<file path="src/rtl/ds_defs.sv">
// Shared delta-sigma datapath constants used by the decimator and downstream PCM stages.
package ds_defs;

    localparam int unsigned DEF_DEC_RATIO = 64;
    localparam int unsigned DEF_LOG2_R    = 6;

    // A sinc^3 output spans 0..R^3, which needs 3*log2(R)+1 bits.
    function automatic int unsigned calc_out_w(input int unsigned log2_r);
        return 3 * log2_r + 1;
    endfunction

    localparam int unsigned PCM_W = calc_out_w(DEF_LOG2_R);

endpackage

</file>
<file path="src/rtl/cic_comb_stage.sv">
// One CIC comb section: a delay register plus a subtractor, advanced by an enable.
module cic_comb_stage
    import ds_defs::*;
#(
    parameter int unsigned W = PCM_W
) (
    input  logic         i_clk,
    input  logic         i_rst,
    input  logic         i_en,
    input  logic [W-1:0] i_din,
    output logic [W-1:0] o_diff_c
);

    logic [W-1:0] r_d;

    // Difference against the previous decimated input; wraps modulo 2^W.
    assign o_diff_c = i_din - r_d;

    // Capture the current input as the delay for the next decimated sample.
    always_ff @(posedge i_clk) begin
        if (i_rst) begin
            r_d <= '0;
        end else if (i_en) begin
            r_d <= i_din;
        end
    end

endmodule

</file>
<file path="src/rtl/sinc3_decimator.sv">
// Third-order CIC decimator: 1-bit delta-sigma stream in, unsigned PCM out at 1/R rate.
module sinc3_decimator
    import ds_defs::*;
#(
    parameter int unsigned DEC_RATIO = DEF_DEC_RATIO,
    parameter int unsigned LOG2_R    = DEF_LOG2_R,
    parameter int unsigned OUT_W     = calc_out_w(LOG2_R)
) (
    input  logic             clk,
    input  logic             rst,
    input  logic             bit_in,
    input  logic             bit_valid,
    output logic [OUT_W-1:0] dout,
    output logic             dout_valid
);

    logic [OUT_W-1:0]  r_i1;
    logic [OUT_W-1:0]  r_i2;
    logic [OUT_W-1:0]  r_i3;
    logic [LOG2_R-1:0] r_cnt;
    logic              r_tick;
    logic [OUT_W-1:0]  r_dout;
    logic              r_dout_valid;

    logic [OUT_W-1:0]  w_i1_next;
    logic [OUT_W-1:0]  w_i2_next;
    logic [OUT_W-1:0]  w_i3_next;
    logic              w_tick;
    logic [OUT_W-1:0]  w_c1;
    logic [OUT_W-1:0]  w_c2;
    logic [OUT_W-1:0]  w_c3;

    // Direct-form integrator cascade: each stage adds the freshly updated previous stage.
    assign w_i1_next = r_i1 + OUT_W'(bit_in);
    assign w_i2_next = r_i2 + w_i1_next;
    assign w_i3_next = r_i3 + w_i2_next;

    // The R-th accepted bit of a window closes it.
    assign w_tick = bit_valid && (r_cnt == LOG2_R'(DEC_RATIO - 1));

    // Integrators and window counter advance only on qualified bits; overflow wraps by design.
    always_ff @(posedge clk) begin
        if (rst) begin
            r_i1   <= '0;
            r_i2   <= '0;
            r_i3   <= '0;
            r_cnt  <= '0;
            r_tick <= 1'b0;
        end else begin
            r_tick <= w_tick;
            if (bit_valid) begin
                r_i1  <= w_i1_next;
                r_i2  <= w_i2_next;
                r_i3  <= w_i3_next;
                r_cnt <= r_cnt + LOG2_R'(1);
            end
        end
    end

    // Comb chain runs once per window on the registered i3, concurrent with the next window.
    cic_comb_stage #(.W(OUT_W)) u_comb1 (
        .i_clk    (clk),
        .i_rst    (rst),
        .i_en     (r_tick),
        .i_din    (r_i3),
        .o_diff_c (w_c1)
    );

    cic_comb_stage #(.W(OUT_W)) u_comb2 (
        .i_clk    (clk),
        .i_rst    (rst),
        .i_en     (r_tick),
        .i_din    (w_c1),
        .o_diff_c (w_c2)
    );

    cic_comb_stage #(.W(OUT_W)) u_comb3 (
        .i_clk    (clk),
        .i_rst    (rst),
        .i_en     (r_tick),
        .i_din    (w_c2),
        .o_diff_c (w_c3)
    );

    // Register the PCM sample and its one-cycle strobe; dout holds between strobes.
    always_ff @(posedge clk) begin
        if (rst) begin
            r_dout       <= '0;
            r_dout_valid <= 1'b0;
        end else begin
            r_dout_valid <= r_tick;
            if (r_tick) begin
                r_dout <= w_c3;
            end
        end
    end

    assign dout       = r_dout;
    assign dout_valid = r_dout_valid;

endmodule

</file>
<file path="config.mk">
export PLATFORM = asap7
export DESIGN_NAME = sinc3_decimator
export DESIGN_NICKNAME = d
export VERILOG_FILES = /design/src/rtl/ds_defs.sv /design/src/rtl/cic_comb_stage.sv /design/src/rtl/sinc3_decimator.sv
export SDC_FILE = /design/constraint.sdc
export NUM_CORES = 1
export LEC_CHECK = 0
export BUFFER_PORTS_ARGS = -buffer_cell BUFx2_ASAP7_75t_R
export CORE_MARGIN = 2.5
export CORE_UTILIZATION = 40
export CORNER = TC
export DETAILED_ROUTE_END_ITERATION = 10
export GPL_TIMING_DRIVEN = 0
export PLACE_DENSITY = 0.54
export SETUP_SLACK_MARGIN = 2.0
export SLEW_MARGIN = 10
export SYNTH_ARGS = -nofsm -noshare
export SYNTH_HDL_FRONTEND = slang
export SYNTH_SLANG_ARGS = --single-unit
export TNS_END_PERCENT = 100
</file>
<file path="constraint.sdc">
# times in ps, capacitances in fF
create_clock -name clk -period 1172 [get_ports clk]
set_input_delay 175.8 -clock clk [delete_from_list [all_inputs] [get_ports clk]]
set_output_delay 175.8 -clock clk [all_outputs]
set_load 3 [all_outputs]
</file>
==> results of run 1 <==
-- cell type report --
| class | instances | area (um2) |
|---|---|---|
| inverter | 130 | 5.69 |
| timing repair buffer | 21 | 1.53 |
| sequential | 141 | 41.1 |
| clock buffer | 26 | 6.39 |
| multi-input combinational | 1098 | 126 |
| fill | 2233 | 246 |
| buffer | 76 | 5.89 |
| clock inverter | 6 | 0.539 |
| tap | 154 | 4.49 |
-- per-layer routing --
metal  routed length [um]  GRT usage, %
M3                   1910          14.0
M4                    162          1.83
M5                     43          1.21
M2                   1640          15.6
M6                      1             0
M7                      0             0
-- where the power goes --
part | total, mW | internal (mW) | switching (mW) | leakage, nW
Sequential | 0.157 | 0.151 | 0.00617 | 31.2
Combinational | 0.368 | 0.191 | 0.176 | 140
Clock | 0.183 | 0.119 | 0.0641 | 10.5
Total | 0.708 | 0.461 | 0.247 | 182
-- placed cells by master, fill, tap and decap left out, drive strengths merged, types with 12 or more instances in the layout --
master,instances
AND2,93
AND3,46
AND4,12
AO21,65
AO22,14
AO221,16
AOI21,22
BUF,123
DFFHQN,141
FA,15
INV,136
MAJ,42
NAND2,158
NOR2,52
OA21,54
OA211,118
OAI21,28
OR2,57
OR3,50
OR4,26
XNOR2,104
XOR2,34
-- stage by stage --
| step | std cells | instance area, um2 | power, mW | util, % | TNS [ps] |
|---|---|---|---|---|---|
| 2_1_floorplan | 1445 | 179 | 0.499 | - | 0 |
| 3_3_place_gp | 1620 | 185 | 0.528 | 42.2 | -13.5 |
| 3_5_place_dp | 1620 | 185 | 0.530 | 42.2 | -12.7 |
| 4_1_cts | 1652 | 192 | 0.713 | 43.8 | 0 |
| 5_1_grt | 1652 | 192 | 0.734 | 43.8 | 0 |
| 6_report | 1652 | 192 | 0.708 | 43.8 | 0 |
-- critical path, delay by kind of cell --
kind / cells / cell delay [ps]
AOI/OAI and AO/OA: 10 / 290
adders and majority gates: 6 / 273
buffers and inverters: 8 / 201
and+or+nand+nor: 8 / 236
-- worst max-delay path by stage --
stage	to	from	depth (start not counted)
final	r_i3[17]	bit_in	32
after detailed placement	r_i3[17]	bit_in	32
after floorplan	r_i3[17]	bit_in	32
after global placement	r_i3[17]	bit_in	32
after global routing	r_i3[17]	bit_in	32
after CTS	r_i3[17]	bit_in	32
-- sequential cells by signal, indices dropped and copies added, names as in the netlist --
signal / flops
r_tick: 1
r_i3: 19
r_i1: 19
u_comb1.r_d: 19
r_i2: 19
dout_valid: 1
u_comb3.r_d: 19
r_cnt: 6
u_comb2.r_d: 19
dout: 19
-- cell families (layout without fill, tap and decap cells) --
family	Yosys count	in the layout	synth area share (%)
buffers and inverters	206	259	6.48
adders and majority gates	57	57	4.80
DFF	141	141	23.0
AOI/OAI and AO/OA	382	382	26.7
xor gates and xnor gates	138	138	12.4
and+or+nand+nor	521	521	26.6
==> metrics, run 1 <==
synth-to-layout area growth=7.25%; HP Start=r_cnt[5]; pre-CTS WS=-12.7 ps; diode count=0; Slowest-stage cell, CP=FAx1; Hold Path Cell Cnt=2; launching point of the worst reg2reg path=r_i1[0]; Clk Latency, worst-skew pair=94 ps; Hold Buf Count CTS=0; flop2flop setup slack=136 ps; power density over cell area=3690 mW/mm2; Min-Delay Path Class=reg -> reg; setup bufs post-CTS=0; post-synth top area share=23.0%; fmax=0.909 GHz; # port buffers=21; router iterations before antenna repair=4; Yosys reg bits=141; Max Transition Viols Final=0; Synth warnings=1; Core Area=438 um2; number of global-route vias before repair=11183; Final Skew=8.60 ps; run status=finished, final reports clean; unique cell type count in the Yosys netlist=43; cts bufs inserted=17; setup violators final=0; die width=26.1 um; top cells by count, synth=NAND2x1, DFFHQNx1, INVx1; Min Clock Period, post-route=1100 ps; clk sinks=141; first-pass GRT wire length=5850 um; die height=26.1 um; leakage=182 nW; nets=1504; Seq/Total Area, Yosys=23.0%; boundary pin count=24; worst path required time=1254 ps; largest net degree at the start of global routing=17; Final Routed Wirelength=3750 um; Post-Syn Area=179 um2; Rows=77; DR vias=12542; setup ws final=71.9 ps; Worst-path clk slew=16 ps; Final Hold Fails=0; clock root buffer=BUFx4; die area=683 um2; Worst setup EP type=register; DP HPWL=2900 um; worst slew pin tran=148 ps; Synth Flop Type=DFFHQNx1; TritonCTS clock tree=built; Vias/cell=7.59; layout cell share with drive strength beyond 1=44.9%; arrival time worst endpoint=1182 ps; nature of the critical path startpoint=input pin; Antenna Violating Nets Remaining=0; Mapped Cells=1445; post-synth top area cell=DFFHQNx1; Crit Path Category=in -> reg; Post-route DRC=0; average cell area after synthesis=0.124 um2; CTS H-tree depth=4; Worst path most repeated cell=INVx1; Slew Limit Headroom=53.6%; count leader, synth=NAND2x1; RD Place Congestion=0.543; CP Max Fanout=10; unrepaired setup endpoints after global routing=no; Hold EP=r_tick; final hold slack=59.4 ps; Syn Nets=1464; MaxCap Viol Count=0; Post-synth ARST share=0%; GRT Resource Usage Total=6.75%; crit-path max cell delay=106 ps; top cells by area, synth=DFFHQNx1, XNOR2x2, NAND2x1; Reg2Reg Depth=30; Critical R2R Capture=r_i3[17]; Initial Util=40.8%; routed len/inst=2.27 um; iteration-0 DRC count of the detailed router=245; final worst path period share=93.9%; maximum VDD drop=1.73 mV; GR Overflow Total=0; clock buffer depth=2; post_cts resized=0
No activity file was read; power rests on OpenSTA's default activity.
==> inputs of run 2 (changes only) <==
--- a/config.mk
+++ b/config.mk
@@ -6,12 +6,13 @@
 export NUM_CORES = 1
 export LEC_CHECK = 0
 export BUFFER_PORTS_ARGS = -buffer_cell BUFx2_ASAP7_75t_R
+export CAP_MARGIN = 20
 export CORE_MARGIN = 2.5
-export CORE_UTILIZATION = 40
+export CORE_UTILIZATION = 64
 export CORNER = TC
 export DETAILED_ROUTE_END_ITERATION = 10
 export GPL_TIMING_DRIVEN = 0
-export PLACE_DENSITY = 0.54
+export PLACE_DENSITY = 0.8
 export SETUP_SLACK_MARGIN = 2.0
 export SLEW_MARGIN = 10
 export SYNTH_ARGS = -nofsm -noshare
==> run 2 against run 1 <==
- sequential cell count is the same
- critical path type unchanged
- largest power group unchanged
- combinational power is essentially flat
- sequential power is essentially flat
==> metrics, run 2 (synthesis gave the netlist of run 1 again) <==
clk sinks=141; CP Max Fanout=10; cts bufs inserted=17; overall power=0.678 mW; clock root buffer=BUFx4; unrepaired setup endpoints after global routing=no; MaxCap Viol Count=0; Sequential Power Share=23.1%; Min-Delay Path Class=reg -> reg; Sw Pwr=0.243 mW; Post-route DRC=0; Clk pwr share=22.7%; P_int=0.435 mW; routed len/inst=2.08 um; HP Start=r_cnt[5]; Final Hold Fails=0; Top Usage Layer GRT=M2; setup ws final=73.9 ps; leakage=180 nW; Hold Buf Count CTS=0; setup bufs post-CTS=0; Layout fillers=1477; CTS H-tree depth=4; iteration-0 DRC count of the detailed router=336; most frequent cells in the layout=NAND2x1, DFFHQNx1, INVx1; Min Clock Period, post-route=1098 ps; Critical R2R Capture=r_i3[17]; Reg2Reg Depth=30; Crit Path Category=in -> reg; boundary pin count=24; final worst path period share=93.7%; diode count=0; Final Instance Area=190 um2; die area=471 um2; worst path required time=1248 ps; Post-Layout Cell Count=1620; Core Area=274 um2; Slew Limit Headroom=53.7%; Worst-path clk slew=16 ps; Hold Path Cell Cnt=2; worst slew pin tran=148 ps; Worst path most repeated cell=INVx1; Slowest-stage cell, CP=FAx1; post_cts resized=0; setup violators final=0; GR Overflow Total=0; number of global-route vias before repair=11365; Antenna Violating Nets Remaining=0; Clk Latency, worst-skew pair=87 ps; setup tns final=0 ps; Worst setup EP type=register; pre-CTS WS=-4.62 ps; M3 usage=18.9%; run status=finished, final reports clean; largest net degree at the start of global routing=17; launching point of the worst reg2reg path=r_i1[0]; # port buffers=21; Max Transition Viols Final=0; synth-to-layout area growth=6.19%; TritonCTS clock tree=built; Hold EP=r_tick; Initial Util=65.2%; fmax=0.911 GHz; Comb pwr share=54.1%; first-pass GRT wire length=5440 um; Post-DP Area=184 um2; M2 GRT Util=19.1%; switching part of the total power=35.9%; Rows=61; power density over cell area=3570 mW/mm2; GRT Resource Usage Total=8.51%; die width=21.7 um; Final Routed Wirelength=3370 um; nature of the critical path startpoint=input pin; crit-path max cell delay=105 ps; flop2flop setup slack=141 ps; clock buffer depth=2; most common cell after layout, fill and taps aside=NAND2x1; GRT M4 Usage=1.50%; die height=21.7 um; arrival time worst endpoint=1174 ps; RD Place Congestion=0.572; layout cell share with drive strength beyond 1=44.9%; router iterations before antenna repair=4; DR vias=12666; Final Skew=6.59 ps; Placed Cells incl. Taps=1588; Vias/cell=7.82; nets=1504; maximum VDD drop=4.09 mV; DP HPWL=2600 um
## run 2: changes by cell type in the layout (fill, tap and decap cells not counted)
cell / change
INVx5: +2
INVx3: -2
CKINVDCx5p33: +1
BUFx2: -1
BUFx10: +4
BUFx24: -5
BUFx4f: +1
## run 2: metrics by stage
step / utilization, % / hold slack [ps]
floorplan: - / 61.1
global route: 69.3 / 66.7
finish: 69.3 / 62.8
global placement: 67.1 / 61.9
detailed placement: 67.1 / 63.8
CTS: 69.3 / 63.5
## run 2: worst max-delay path: cells and delay by family
family / cells / cell delay [ps]
buf+inv: 8 / 199
fa+ha+maj: 6 / 268
simple gates: 8 / 235
compound gates: 10 / 289
## run 2: worst max path at each step
stage            from  endpoint  slack [ps]  cells past startpoint
2_1_floorplan  bit_in  r_i3[17]          67                     32
3_3_place_gp   bit_in  r_i3[17]           2                     32
3_5_place_dp   bit_in  r_i3[17]          -5                     32
4_1_cts        bit_in  r_i3[17]          81                     32
5_1_grt        bit_in  r_i3[17]          48                     32
6_report       bit_in  r_i3[17]          74                     32
## run 2: cell type report
class	count	area, um2	share of cell area, %
well taps	122	3.56	1.88
clock inverters	7	0.919	0.484
flip-flops and latches	141	41.1	21.7
clock buffers	25	5.06	2.67
plain buffers	76	5.89	3.10
inverters	130	5.69	3.00
multi-input cells	1098	126	66.4
repair buffers	21	1.53	0.807
## run 2: power groups by stage
stage / registers, mW / logic, mW / clock network [mW]
after global placement: 0.161 / 0.361 / 0
after floorplan: 0.161 / 0.339 / 0
final: 0.157 / 0.367 / 0.154
after CTS: 0.157 / 0.366 / 0.156
after detailed placement: 0.162 / 0.365 / 0
after global routing: 0.157 / 0.382 / 0.160
## run 2: metal layers
layer / share of wire (%) / wire [um]
M7: 0 / 0
M3: 53 / 1790
M2: 40 / 1330
M5: 1.3 / 43
M6: 0 / 0
M4: 5.9 / 199
==> inputs of run 3 (changes only) <==
--- a/config.mk
+++ b/config.mk
@@ -12,6 +12,7 @@
 export CORNER = TC
 export DETAILED_ROUTE_END_ITERATION = 10
 export GPL_TIMING_DRIVEN = 0
+export MAX_ROUTING_LAYER = M5
 export PLACE_DENSITY = 0.8
 export SETUP_SLACK_MARGIN = 2.0
 export SLEW_MARGIN = 10
==> run 3 against run 2 <==
- worst setup slack worse by 0.76 ps
- clock skew down 0.22 ps
- register-to-register slack about the same
- fmax about the same
- via count down 0.76%
- worst hold slack about the same
- combinational power about the same
- clock power about the same
- sequential power about the same
- critical path type unchanged
==> metrics, run 3 (synthesis gave the netlist of run 1 again) <==
run status=finished, final reports clean; setup violators final=0; M2 Wirelength=1340 um; post_cts resized=0; Slowest-stage cell, CP=FAx1; GR Overflow Total=0; setup bufs post-CTS=0; Min-Delay Path Class=reg -> reg; worst slew pin tran=149 ps; most frequent cells in the layout=NAND2x1, DFFHQNx1, INVx1; setup tns final=0 ps; Worst path most repeated cell=INVx1; Final Routed Wirelength=3370 um; layout cell share with drive strength beyond 1=44.9%; Min Clock Period, post-route=1099 ps; Slew Limit Headroom=53.6%; WL M3=1790 um; RD Place Congestion=0.631; Core Area=274 um2; final worst path period share=93.8%; nature of the critical path startpoint=input pin; Vias/cell=7.76; unrepaired setup endpoints after global routing=no; Max Transition Viols Final=0; largest net degree at the start of global routing=17; CP Max Fanout=10; TritonCTS clock tree=built; arrival time worst endpoint=1175 ps; power density over cell area=3570 mW/mm2; iteration-0 DRC count of the detailed router=364; GRT Resource Usage Total=11.1%; overall power=0.678 mW; Crit Path Category=in -> reg; routed len/inst=2.08 um; cts bufs inserted=17; Final Hold Fails=0; MaxCap Viol Count=0; DP HPWL=2600 um; DR WL M4=192 um; Hold EP=r_tick; Post-route DRC=0; # port buffers=21; die area=471 um2; clock root buffer=BUFx4; nets=1504; Reg2Reg Depth=30; number of global-route vias before repair=11375; most common cell after layout, fill and taps aside=NAND2x1; diode count=0; boundary pin count=24; clock buffer depth=2; fmax=0.910 GHz; DR vias=12570; maximum VDD drop=4.07 mV; CTS H-tree depth=4; flop2flop setup slack=140 ps; worst path required time=1248 ps; first-pass GRT wire length=5440 um; router iterations before antenna repair=4; die height=21.7 um; crit-path max cell delay=105 ps; Clk Latency, worst-skew pair=87 ps; Worst setup EP type=register; Final Skew=6.37 ps; Hold Buf Count CTS=0; leakage=180 nW; synth-to-layout area growth=6.19%; Critical R2R Capture=r_i3[17]; Initial Util=65.2%; Hold Path Cell Cnt=2; die width=21.7 um; clk sinks=141; Worst-path clk slew=16 ps; Rows=61; HP Start=r_cnt[5]; launching point of the worst reg2reg path=r_i1[0]; Antenna Violating Nets Remaining=0
[run 3: cell counts in the layout (fill, tap and decap cells not counted)]
No cell type changed its count.
[run 3: how the worst max path moves through the flow]
stage,start,end,slack (ps),cells past startpoint
after floorplan,bit_in,r_i3[17],67,32
after global placement,bit_in,r_i3[17],2,32
after detailed placement,bit_in,r_i3[17],-5,32
after CTS,bit_in,r_i3[17],81,32
after global routing,bit_in,r_i3[17],48,32
final,bit_in,r_i3[17],73,32
[run 3: per-stage QoR]
stage | instances | hold WS, ps | util, % | instance area, um2 | setup WS [ps]
after floorplan | 1445 | 61.1 | - | 179 | 67.4
after detailed placement | 1588 | 63.8 | 67.1 | 184 | -4.75
final | 1620 | 62.7 | 69.3 | 190 | 73.1
after global routing | 1620 | 66.7 | 69.3 | 190 | 48.2
after CTS | 1620 | 63.5 | 69.3 | 190 | 81.3
after global placement | 1588 | 61.9 | 67.1 | 184 | 2.15
[run 3: area by class of cell]
| cell class | instances | area, um2 |
|---|---|---|
| Buffer | 76 | 5.89 |
| Clock buffer | 25 | 5.06 |
| Clock inverter | 7 | 0.919 |
| Fill cell | 1477 | 84.2 |
| Inverter | 130 | 5.69 |
| Multi-Input combinational cell | 1098 | 126 |
| Sequential cell | 141 | 41.1 |
| Tap cell | 122 | 3.56 |
| Timing Repair Buffer | 21 | 1.53 |
[run 3: critical path, delay by kind of cell]
family,cells,cell delay (ps)
AOI/OAI and AO/OA,10,289
buffers and inverters,8,200
and+or+nand+nor,8,236
adders and majority gates,6,268
[run 3: report_power, final]
| group | leakage (nW) | switching (mW) | internal [mW] | total [mW] |
|---|---|---|---|---|
| clock network | 8.44 | 0.0615 | 0.0925 | 0.154 |
| logic | 140 | 0.176 | 0.191 | 0.367 |
| registers | 31.2 | 0.00612 | 0.151 | 0.157 |
[run 3: routing by layer]
layer  track usage [%]  vias to the layer above  share of wire, %
M7                   -                        -                 0
M6                   -                        0                 0
M5                1.49                        0               1.6
M4                1.50                       41               5.7
M3                18.7                      456                53
M2                19.1                     6984                40
M1                   -                     5089                 -
